[config.mk]
export PLATFORM = ihp-sg13g2
export DESIGN_NAME = sd_spi_cmd_engine
export DESIGN_NICKNAME = d
export VERILOG_FILES = /design/src/rtl/sd_pkg.sv /design/src/rtl/sd_crc7.sv /design/src/rtl/sd_spi_cmd_engine.sv
export SDC_FILE = /design/constraint.sdc
export NUM_CORES = 1
export LEC_CHECK = 0
export BUFFER_PORTS_ARGS = -buffer_cell sg13g2_buf_2
export CORE_AREA = 18 18 192 195
export CTS_BUF_LIST = sg13g2_buf_8
export CTS_CLUSTER_DIAMETER = 80
export CTS_CLUSTER_SIZE = 8
export DETAILED_ROUTE_END_ITERATION = 6
export DIE_AREA = 0 0 210 213
export PLACE_DENSITY_LB_ADDON = 0.1
export SYNTH_ARGS = -nofsm -noshare
export SYNTH_HDL_FRONTEND = slang
export SYNTH_SLANG_ARGS = --single-unit
[constraint.sdc]
create_clock -name clk -period 1.4 [get_ports clk]
set_input_delay 0.28 -clock clk [delete_from_list [all_inputs] [get_ports clk]]
set_output_delay 0.28 -clock clk [all_outputs]
set_load 0.01 [all_outputs]
[src/rtl/sd_pkg.sv]
// -----------------------------------------------------------------------------
// sd_pkg
//   Shared definitions for the SD SPI-mode command engine:
//   - sd_state_t     : engine FSM state encoding
//   - CMDx / ACMD41  : commonly used SD command indices
//   - RESP_R1_BITS / RESP_R7_BITS : response lengths in bits
//   - PREPOST_CLKS   : sd_clk cycles with cs_n high before/after a command
//   - sd_frame_head  : first 40 bits of a command frame (start, tx, idx, arg)
// -----------------------------------------------------------------------------
package sd_pkg;

  typedef enum logic [2:0] {
    ST_IDLE = 3'd0,
    ST_PRE  = 3'd1,
    ST_SEND = 3'd2,
    ST_WAIT = 3'd3,
    ST_RECV = 3'd4,
    ST_POST = 3'd5
  } sd_state_t;

  localparam logic [5:0] CMD0   = 6'd0;
  localparam logic [5:0] CMD8   = 6'd8;
  localparam logic [5:0] CMD17  = 6'd17;
  localparam logic [5:0] CMD24  = 6'd24;
  localparam logic [5:0] CMD55  = 6'd55;
  localparam logic [5:0] ACMD41 = 6'd41;

  localparam int RESP_R1_BITS = 8;
  localparam int RESP_R7_BITS = 40;
  localparam int PREPOST_CLKS = 8;

  // Start bit 0, transmission bit 1, then index and argument.
  function automatic logic [39:0] sd_frame_head(input logic [5:0]  idx,
                                                input logic [31:0] arg);
    return {2'b01, idx, arg};
  endfunction

endpackage

[src/rtl/sd_crc7.sv]
// -----------------------------------------------------------------------------
// sd_crc7
//   Serial CRC7 (x^7 + x^3 + 1, initial value 0), one bit per enabled clock,
//   MSB of the message first.
// Ports
//   clk   in  1  system clock
//   rst_n in  1  asynchronous active-low reset
//   clr   in  1  synchronous clear to 0 (has priority over en)
//   en    in  1  shift din into the CRC this clock
//   din   in  1  message bit
//   crc   out 7  current CRC value
// -----------------------------------------------------------------------------
module sd_crc7 (
  input  logic       clk,
  input  logic       rst_n,
  input  logic       clr,
  input  logic       en,
  input  logic       din,
  output logic [6:0] crc
);

  logic [6:0] crc_reg;
  logic       fb;

  assign fb = din ^ crc_reg[6];

  always_ff @(posedge clk or negedge rst_n) begin
    if (!rst_n) begin
      crc_reg <= '0;
    end else if (clr) begin
      crc_reg <= '0;
    end else if (en) begin
      // Feedback taps at x^3 and x^0.
      crc_reg <= {crc_reg[5:0], 1'b0} ^ {3'b000, fb, 2'b00, fb};
    end
  end

  assign crc = crc_reg;

endmodule

[src/rtl/sd_spi_cmd_engine.sv]
// -----------------------------------------------------------------------------
// sd_spi_cmd_engine
//   Host-side SPI-mode (mode 0) SD command engine. Sends one 48-bit command
//   frame MSB first, polls for the response start bit, collects an R1 (8 bit)
//   or R7/R3 (40 bit) response and hands it back through a valid/ready pair.
//   Sequence: 8 idle clocks with cs_n high, frame, response poll/receive,
//   8 trailing clocks with cs_n high.
// Parameters
//   CLK_DIV       clk cycles per sd_clk half period (>= 1)
//   RESP_TIMEOUT  sd_clk rising edges polled for a start bit (1..255)
// Configuration macro
//   SD_CMD_CRC_GEN_EN : CRC7 is generated on the fly over frame bits 47..8
//                       and cmd_crc is ignored; otherwise cmd_crc is sent as is.
// Ports
//   clk, rst_n          clock, asynchronous active-low reset
//   cmd_valid/cmd_ready command handshake (accepted only when idle)
//   cmd_idx/arg/crc     command fields, resp_long selects 40-bit response
//   resp_valid          1-clk pulse when a response or timeout is complete
//   resp_data           response, right aligned; resp_timeout: no start bit
//   busy                high from accept until resp_valid
//   sd_clk/cs_n/mosi    SPI outputs to the card, sd_miso card data input
// -----------------------------------------------------------------------------
module sd_spi_cmd_engine
  import sd_pkg::*;
#(
  parameter int CLK_DIV      = 2,
  parameter int RESP_TIMEOUT = 64
) (
  input  logic        clk,
  input  logic        rst_n,
  input  logic        cmd_valid,
  output logic        cmd_ready,
  input  logic [5:0]  cmd_idx,
  input  logic [31:0] cmd_arg,
  input  logic [6:0]  cmd_crc,
  input  logic        resp_long,
  output logic        resp_valid,
  output logic [39:0] resp_data,
  output logic        resp_timeout,
  output logic        busy,
  output logic        sd_clk,
  output logic        sd_cs_n,
  output logic        sd_mosi,
  input  logic        sd_miso
);

  localparam int               DIV_W     = $clog2(CLK_DIV + 1);
  localparam logic [DIV_W-1:0] DIV_LAST  = DIV_W'(CLK_DIV - 1);
  localparam logic [DIV_W-1:0] DIV_ONE   = DIV_W'(1);
  localparam logic [7:0]       TMO_LAST  = 8'(RESP_TIMEOUT - 1);
  localparam logic [5:0]       PP_CNT    = 6'(PREPOST_CLKS);
  localparam logic [5:0]       R1_REST   = 6'(RESP_R1_BITS - 1);
  localparam logic [5:0]       R7_REST   = 6'(RESP_R7_BITS - 1);
  localparam logic [5:0]       FRAME_LEN = 6'd48;
  localparam logic [5:0]       HEAD_LEN  = 6'd40;

  sd_state_t        state_reg, state_next;
  logic [DIV_W-1:0] div_cnt_reg, div_cnt_next;
  logic             sd_clk_reg, sd_clk_next;
  logic             cs_n_reg, cs_n_next;
  logic             mosi_reg, mosi_next;
  logic [5:0]       bit_cnt_reg, bit_cnt_next;
  logic [7:0]       tmo_cnt_reg, tmo_cnt_next;
  logic             tmo_flag_reg, tmo_flag_next;
  logic             long_reg, long_next;
  logic [39:0]      head_reg, head_next;
  logic [39:0]      rx_shift_reg, rx_shift_next;
  logic             resp_valid_reg, resp_valid_next;
  logic [39:0]      resp_data_reg, resp_data_next;
  logic             resp_timeout_reg, resp_timeout_next;

  logic             accept;
  logic             tick;
  logic             rise;
  logic             fall;
  logic [5:0]       drive_pos;
  logic [6:0]       crc_field;
  logic [47:0]      tx_word;

  assign accept = (state_reg == ST_IDLE) && cmd_valid;

  // sd_clk only runs outside IDLE; tick marks the clk on which it toggles.
  assign tick = (state_reg != ST_IDLE) && (div_cnt_reg == DIV_LAST);
  assign rise = tick && !sd_clk_reg;
  assign fall = tick &&  sd_clk_reg;

  assign tx_word = {head_reg, crc_field, 1'b1};

  // Bit about to be driven on a falling edge: bit 47 at the end of PRE,
  // otherwise the bit after the ones already clocked out in SEND.
  assign drive_pos = (state_reg == ST_PRE) ? 6'd47 : (6'd47 - bit_cnt_reg);

`ifdef SD_CMD_CRC_GEN_EN
  logic crc_en;

  // Feed every header bit (47..8) into the CRC as it goes onto mosi, so the
  // CRC is final before bit 7 is needed.
  assign crc_en = fall &&
                  (((state_reg == ST_PRE)  && (bit_cnt_reg == PP_CNT)) ||
                   ((state_reg == ST_SEND) && (bit_cnt_reg <  HEAD_LEN)));

  sd_crc7 u_crc7 (
    .clk   (clk),
    .rst_n (rst_n),
    .clr   (accept),
    .en    (crc_en),
    .din   (tx_word[drive_pos]),
    .crc   (crc_field)
  );
`else
  logic [6:0] crc_reg;

  always_ff @(posedge clk or negedge rst_n) begin
    if (!rst_n) begin
      crc_reg <= '0;
    end else if (accept) begin
      crc_reg <= cmd_crc;
    end
  end

  assign crc_field = crc_reg;
`endif

  always_ff @(posedge clk or negedge rst_n) begin
    if (!rst_n) begin
      state_reg        <= ST_IDLE;
      div_cnt_reg      <= '0;
      sd_clk_reg       <= 1'b0;
      cs_n_reg         <= 1'b1;
      mosi_reg         <= 1'b1;
      bit_cnt_reg      <= '0;
      tmo_cnt_reg      <= '0;
      tmo_flag_reg     <= 1'b0;
      long_reg         <= 1'b0;
      head_reg         <= '0;
      rx_shift_reg     <= '0;
      resp_valid_reg   <= 1'b0;
      resp_data_reg    <= '0;
      resp_timeout_reg <= 1'b0;
    end else begin
      state_reg        <= state_next;
      div_cnt_reg      <= div_cnt_next;
      sd_clk_reg       <= sd_clk_next;
      cs_n_reg         <= cs_n_next;
      mosi_reg         <= mosi_next;
      bit_cnt_reg      <= bit_cnt_next;
      tmo_cnt_reg      <= tmo_cnt_next;
      tmo_flag_reg     <= tmo_flag_next;
      long_reg         <= long_next;
      head_reg         <= head_next;
      rx_shift_reg     <= rx_shift_next;
      resp_valid_reg   <= resp_valid_next;
      resp_data_reg    <= resp_data_next;
      resp_timeout_reg <= resp_timeout_next;
    end
  end

  always_comb begin
    state_next        = state_reg;
    div_cnt_next      = div_cnt_reg;
    sd_clk_next       = sd_clk_reg;
    cs_n_next         = cs_n_reg;
    mosi_next         = mosi_reg;
    bit_cnt_next      = bit_cnt_reg;
    tmo_cnt_next      = tmo_cnt_reg;
    tmo_flag_next     = tmo_flag_reg;
    long_next         = long_reg;
    head_next         = head_reg;
    rx_shift_next     = rx_shift_reg;
    resp_valid_next   = 1'b0;
    resp_data_next    = resp_data_reg;
    resp_timeout_next = resp_timeout_reg;

    if (state_reg == ST_IDLE) begin
      div_cnt_next = '0;
      sd_clk_next  = 1'b0;
      cs_n_next    = 1'b1;
      mosi_next    = 1'b1;
      if (accept) begin
        state_next    = ST_PRE;
        bit_cnt_next  = '0;
        tmo_cnt_next  = '0;
        tmo_flag_next = 1'b0;
        long_next     = resp_long;
        head_next     = sd_frame_head(cmd_idx, cmd_arg);
        rx_shift_next = '0;
      end
    end else begin
      if (tick) begin
        div_cnt_next = '0;
        sd_clk_next  = ~sd_clk_reg;
      end else begin
        div_cnt_next = div_cnt_reg + DIV_ONE;
      end

      case (state_reg)
        ST_PRE: begin
          if (rise) begin
            bit_cnt_next = bit_cnt_reg + 6'd1;
          end else if (fall && (bit_cnt_reg == PP_CNT)) begin
            state_next   = ST_SEND;
            cs_n_next    = 1'b0;
            mosi_next    = tx_word[drive_pos];
            bit_cnt_next = '0;
          end
        end

        // bit_cnt counts bits already sampled by the card.
        ST_SEND: begin
          if (rise) begin
            bit_cnt_next = bit_cnt_reg + 6'd1;
          end else if (fall) begin
            if (bit_cnt_reg == FRAME_LEN) begin
              state_next = ST_WAIT;
              mosi_next  = 1'b1;
            end else begin
              mosi_next  = tx_word[drive_pos];
            end
          end
        end

        ST_WAIT: begin
          if (rise) begin
            if (!sd_miso) begin
              // Start bit is the response MSB and is always 0.
              rx_shift_next = {rx_shift_reg[38:0], 1'b0};
              bit_cnt_next  = long_reg ? R7_REST : R1_REST;
              state_next    = ST_RECV;
            end else if (tmo_cnt_reg == TMO_LAST) begin
              tmo_flag_next = 1'b1;
              bit_cnt_next  = '0;
              cs_n_next     = 1'b1;
              state_next    = ST_POST;
            end else begin
              tmo_cnt_next  = tmo_cnt_reg + 8'd1;
            end
          end
        end

        // bit_cnt counts bits still to be received.
        ST_RECV: begin
          if (rise) begin
            rx_shift_next = {rx_shift_reg[38:0], sd_miso};
            if (bit_cnt_reg == 6'd1) begin
              bit_cnt_next = '0;
              cs_n_next    = 1'b1;
              state_next   = ST_POST;
            end else begin
              bit_cnt_next = bit_cnt_reg - 6'd1;
            end
          end
        end

        // Eight full clocks; the falling edge after the eighth rise returns
        // sd_clk to its idle level and completes the command.
        ST_POST: begin
          if (rise) begin
            bit_cnt_next = bit_cnt_reg + 6'd1;
          end else if (fall && (bit_cnt_reg == PP_CNT)) begin
            state_next        = ST_IDLE;
            resp_valid_next   = 1'b1;
            resp_data_next    = rx_shift_reg;
            resp_timeout_next = tmo_flag_reg;
          end
        end

        default: begin
          state_next = ST_IDLE;
        end
      endcase
    end
  end

  assign cmd_ready    = (state_reg == ST_IDLE);
  assign busy         = (state_reg != ST_IDLE);
  assign resp_valid   = resp_valid_reg;
  assign resp_data    = resp_data_reg;
  assign resp_timeout = resp_timeout_reg;
  assign sd_clk       = sd_clk_reg;
  assign sd_cs_n      = cs_n_reg;
  assign sd_mosi      = mosi_reg;

endmodule

Word level (Yosys, flattened, before mapping). Index checks and enable logic that the tools add are counted.

$add $sub $neg: 5. Magnitude comparators: 1. Eq/ne operators: 28. Muxes and demuxes: 69. Bitwise logic cells: 3. Reductions and logical operators: 27.

Operator list (number): $mux W40 (5); $pmux W40 S2 (1); $mux W6 (12); $mux W8 (6); $mux W3 (14); $ne A3 B3 Y1 const B (12); $mux W1 (24); $pmux W6 S4 (1); $reduce_and A5 Y1 (4); $pmux W3 S5 (1); $reduce_and A12 Y1 (1); $reduce_bool A2 Y1 (5); $reduce_bool A3 Y1 (3); $add A8 B1 Y8 const B (1); $eq A8 B6 Y1 const B (1); $reduce_and A8 Y1 (1); $lt A6 B7 Y1 const B (1); $reduce_and A7 Y1 (1); $add A6 B1 Y6 const B (1); $bmux W1 S6 (1); $eq A3 B2 Y1 const B (2); $eq A3 B3 Y1 const B (2); $eq A6 B1 Y1 const B (1); $eq A6 B4 Y1 const B (1); 24 further kinds (31).

Register bits after elaboration: 152. Output and inout port bits: 47. Word-level logic and storage cells: 148.

Depth between registers and ports, before layout.
Word-level depth: 9. Depth in mapped cells: 11. Depth with buffers taken out: 7.

Least setup slack after synthesis. No wires, ideal clock.

Path kind: reg2reg. Start: register state_reg[1]. End: register tmo_cnt_reg[4]. Setup time: 0.124 ns. Arrival time: 1.127 ns. Required time: 1.276 ns. Slack: 0.149 ns. Cell stages (with the launch flop): 12. Period minus slack after synthesis: 1.251 ns. Cell sequence: dfrbpq_1 > buf_8 > nor2_2 > buf_8 > nand2_2 > buf_8 > inv_8 > nor4_2 > o21ai_1 > buf_4 > or3_2 > a21oi_1.

Elaborated cells on any way between the ends: 13.

RTL lines: start, declared (line sd_spi_cmd_engine.sv:57) `sd_state_t state_reg, state_next;`; start signal, assigned (line sd_spi_cmd_engine.sv:141) `state_reg <= state_next;`; $logic_not A3 Y1 *; net cmd_ready (line sd_spi_cmd_engine.sv:32) `output logic cmd_ready,`; $logic_and A1 B1 Y1 (line sd_spi_cmd_engine.sv:80) `assign accept = (state_reg == ST_IDLE) && cmd_valid;`; $ne A2 B1 Y1 (no line); $reduce_and A5 Y1 (no line); end signal, assigned (line sd_spi_cmd_engine.sv:147) `tmo_cnt_reg <= tmo_cnt_next;`; end, declared (line sd_spi_cmd_engine.sv:63) `logic [7:0] tmo_cnt_reg, tmo_cnt_next;`.

Mark *: on every way through the listed nets, which the timed path passes. The rest lies on a longest branch. A chain may end at the register's enable or synchronous reset.

Final worst setup path.
Start: register state_reg[0]. End: register bit_cnt_reg[2].

Word-level cells in the longest chain between the ends: 6. Elaborated cells on any way between the ends: 24.

RTL lines: $reduce_bool A3 Y1 (line sd_spi_cmd_engine.sv:83) `assign tick = (state_reg != ST_IDLE) && (div_cnt_reg == DIV_LAST);`; $logic_and A1 B1 Y1 (line sd_spi_cmd_engine.sv:83); $logic_and A1 B1 Y1 (on tied branches) (line sd_spi_cmd_engine.sv:85, sd_spi_cmd_engine.sv:84); $logic_and A1 B1 Y1 or $mux W6 (tied branches) (line sd_spi_cmd_engine.sv:200, sd_spi_cmd_engine.sv:198); $ne A4 B3 Y1 (no line) or $pmux W6 S4 (tied branches); $reduce_and A7 Y1 (no line) or $mux W6 (tied branches); end signal, assigned (line sd_spi_cmd_engine.sv:146) `bit_cnt_reg <= bit_cnt_next;`; end, declared (line sd_spi_cmd_engine.sv:62) `logic [5:0] bit_cnt_reg, bit_cnt_next;`.

Parallel ways exist; a longest one is shown, timed or not.

==> impl_metrics.csv <==
group,metric,value,unit
place,gp_congestion,0.533,
global_route,grt_pass1_wl,38500,um
sta,finalSetupViolations,0,
sta,worstMarginPinSlew,240,ps
die,ioPinCount,97,
global_route,first_global_vias,5933,
power_and_ir_drop,powerDensity,971,mW/mm2
global_route,top_usage_layer,"Metal2",
power_and_ir_drop,power.leakage,976,nW
clocking,cts-buffers-inserted,49,
sta,min_period_over_period,94.8,%
worst_setup_path,cpMostUsedCell,"o21ai_1",
detailed_routing,drtAntennaViolNets,0,
detailed_routing,num_vias,5664,
power_and_ir_drop,max-vdd-ir-drop,10.4,mV
cells_and_area,fin_nets,977,
global_route,antenna_found_initial,0,
die,initial_core_util,44.5,%
worst_setup_path,slowest_delay,270,ps
die,die_x,210,um
global_route,grt_use_metal3,11.7,%
cells_and_area,drive_gt1_share,24.1,%
power_and_ir_drop,total_power,15.8,mW
sta,finalHoldViolCount,0,
logic_synthesis,synth_nets,740,
detailed_routing,routedWlPerCell,26.3,um
worst_setup_path,path_buf_inv,3,
cells_and_area,synthToLayoutAreaGrowth,21.1,%
cells_and_area,diodes,0,
worst_setup_path,cp_slowest_cell,"or4_1",
sta,period_needed,1330,ps
global_route,grtUsageTotal,7.38,%
sta,fanout_violations,1,
die,taps,0,
cells_and_area,final_util,54.0,%
worst_hold_path,hold_path.class,"input port to register",
clocking,cts_tree,"built",
logic_synthesis,mappedNetlistArea,0.0135,mm2
worst_setup_path,cpLargestDelayFamily,"simple AND/OR/NAND/NOR gates",
clocking,clockBufferDepth,3,
worst_setup_path,critical_path_required,1570,ps
die,die_h,213,um
die,dieArea,0.0447,mm2
sta,max-slew-margin-rel,90.4,%
logic_synthesis,avgSynthCellArea,19.5,um2
sta,tns,0,ps
global_route,grt_use_metal4,0,%
flow_run,drv_cap,0,
place,hpwl,18900,um
worst_setup_path,critPathLaunchType,"register",
worst_setup_path,path_cells,"buf_4, buf_2, nor2b_1, nor2_1, a221oi_1, or4_1, buf_1, o21ai_1, o21ai_1",
status,failed_checks,"fanout limit",
die,coreArea,0.0302,mm2
global_route,metal2_usage,18.7,%
detailed_routing,viasPerCell,6.07,
detailed_routing,drtPass1Iterations,4,
logic_synthesis,ys_types,38,
sta,final.setup.worst_slack,73.3,ps
detailed_routing,drt-initial-drc-count,361,
logic_synthesis,yosys_warnings,1,
sta,skew,4.66,ps
place,port_buffers,96,
die,std_cell_rows,46,
global_route,overflow,0,
sta,fmax,754,MHz
clocking,cts-root-buf,"buf_8",
detailed_routing,wirelength,24500,um
clocking,clkTransAtPathRegs,30,ps
worst_setup_path,worstSetupPathType,"register to register",
place,place_worst_setup_slack,-39.3,ps
worst_setup_path,worstPathMaxFanout,7,
logic_synthesis,ys_seq_area_share,55.3,%
clocking,htreeDepth,5,
sta,drv_slew,0,
clocking,clk_latency,300,ps
detailed_routing,drc_errors,0,
logic_synthesis,syn_inst,690,
global_route,grt_max_degree,17,
clocking,cts.hold.buffers_added,0,
worst_setup_path,endpoint_kind,"register",
status,status,"complete, but fails checks",
worst_setup_path,critPathArrivalTime,1500,ps
logic_synthesis,synth_seq_cells,152,
clocking,cts_sinks,152,
-- metrics by stage --
stage               cell area [um2]  hold WS (ps)  instances
global route                  16300           129        933
floorplan                     13500           262        690
finish                        16300           144        933
global placement              14900           274        866
CTS                           16100           123        923
detailed placement            14900           280        866
-- placed cells by master (no fill, tap or decap), types with 9 or more instances in the layout --
master / n
dfrbpq_1: 149
buf_2: 121
nand2_1: 104
buf_1: 93
mux2_1: 92
o21ai_1: 87
buf_8: 61
nor2_1: 30
inv_1: 26
a21oi_1: 26
buf_4: 16
nand2b_1: 11
a22oi_1: 10
a221oi_1: 10
nor3_1: 9
-- worst paths after layout --
| kind | from | end | slack (ps) | cells after the start |
|---|---|---|---|---|
| min in group asynchronous | rst_n | tmo_cnt_reg[3]$_DFFE_PN0P_ | 280 | 1 |
| max in group asynchronous | rst_n | resp_data[28]$_DFFE_PN0P_ | 680 | 3 |
| worst min-delay path | cmd_arg[31] | head_reg[31]$_DFFE_PN0P_ | 140 | 3 |
| worst max register to register | state_reg[0]$_DFFE_PN0P_ | bit_cnt_reg[2]$_DFFE_PN0P_ | 70 | 9 |
| worst min register to register | head_reg[38]$_DFFE_PN0P_ | head_reg[38]$_DFFE_PN0P_ | 280 | 1 |
| worst max-delay path | state_reg[0]$_DFFE_PN0P_ | bit_cnt_reg[2]$_DFFE_PN0P_ | 70 | 9 |
-- cell type report --
class / instances / area, um2
Timing Repair Buffer: 242 / 2290
Clock inverter: 8 / 43.5
Sequential cell: 152 / 7450
Fill cell: 1661 / 13900
Clock buffer: 49 / 1160
Inverter: 21 / 131
Multi-Input combinational cell: 461 / 5230
-- worst register-to-register path, stage by stage, from the launching register on --
cell and delay, ps:
dfrbpq_2 210, buf_4 130, buf_2 100, nor2b_1 50, nor2_1 60, a221oi_1 110
or4_1 270, buf_1 110, o21ai_1 100, o21ai_1 70
-- where the power goes --
group	internal, mW	total [mW]	switching [mW]
logic	2.11	4.39	2.29
clock network	2.57	3.87	1.29
registers	7.18	7.56	0.379
total	11.9	15.8	3.96
-- cell usage after synthesis (all sizes together) --
cell type	number	area share, %
nor2b	10	0.70
a21oi	26	1.8
nand3b	2	0.19
nor2	33	1.8
nand2	106	5.8
or3	6	0.58
mux4	4	1.1
a22oi	10	0.81
or4	5	0.55
buf	56	5.2
dfrbpq	152	55
or2	4	0.27
a221oi	10	1.1
nand4	3	0.24
nor3	13	0.98
nand3	7	0.47
and2	8	0.54
mux2	93	13
xor2	2	0.22
o21ai	87	5.9
nor4	8	0.97
xnor2	4	0.43
nand2b	12	0.81
a21o	8	0.76
inv	21	0.96
-- timing repair --
| item | in CTS | in global routing |
|---|---|---|
| gates resized for setup | 4 | 28 |
| setup endpoints to repair | 2 | 113 |
| setup buffers | 0 | 10 |
| pin swaps | 0 | 6 |
-- per-layer routing --
metal   vias up  wire [um]
Metal1     3003          -
Metal2     2505      12800
Metal3      156      10800
Metal4        0        929
Metal5        -          0
-- kinds of logic (layout without fill, tap and decap cells) --
kind of cell | Yosys count | in the layout | synth area share (%)
muxes | 97 | 97 | 13.7
buffers and inverters | 77 | 320 | 6.16
and+or+nand+nor | 217 | 217 | 13.9
xor gates and xnor gates | 6 | 6 | 0.647
AOI/OAI and AO/OA | 141 | 141 | 10.3
DFF | 152 | 152 | 55.3
(Power assumes the default switching activity.)
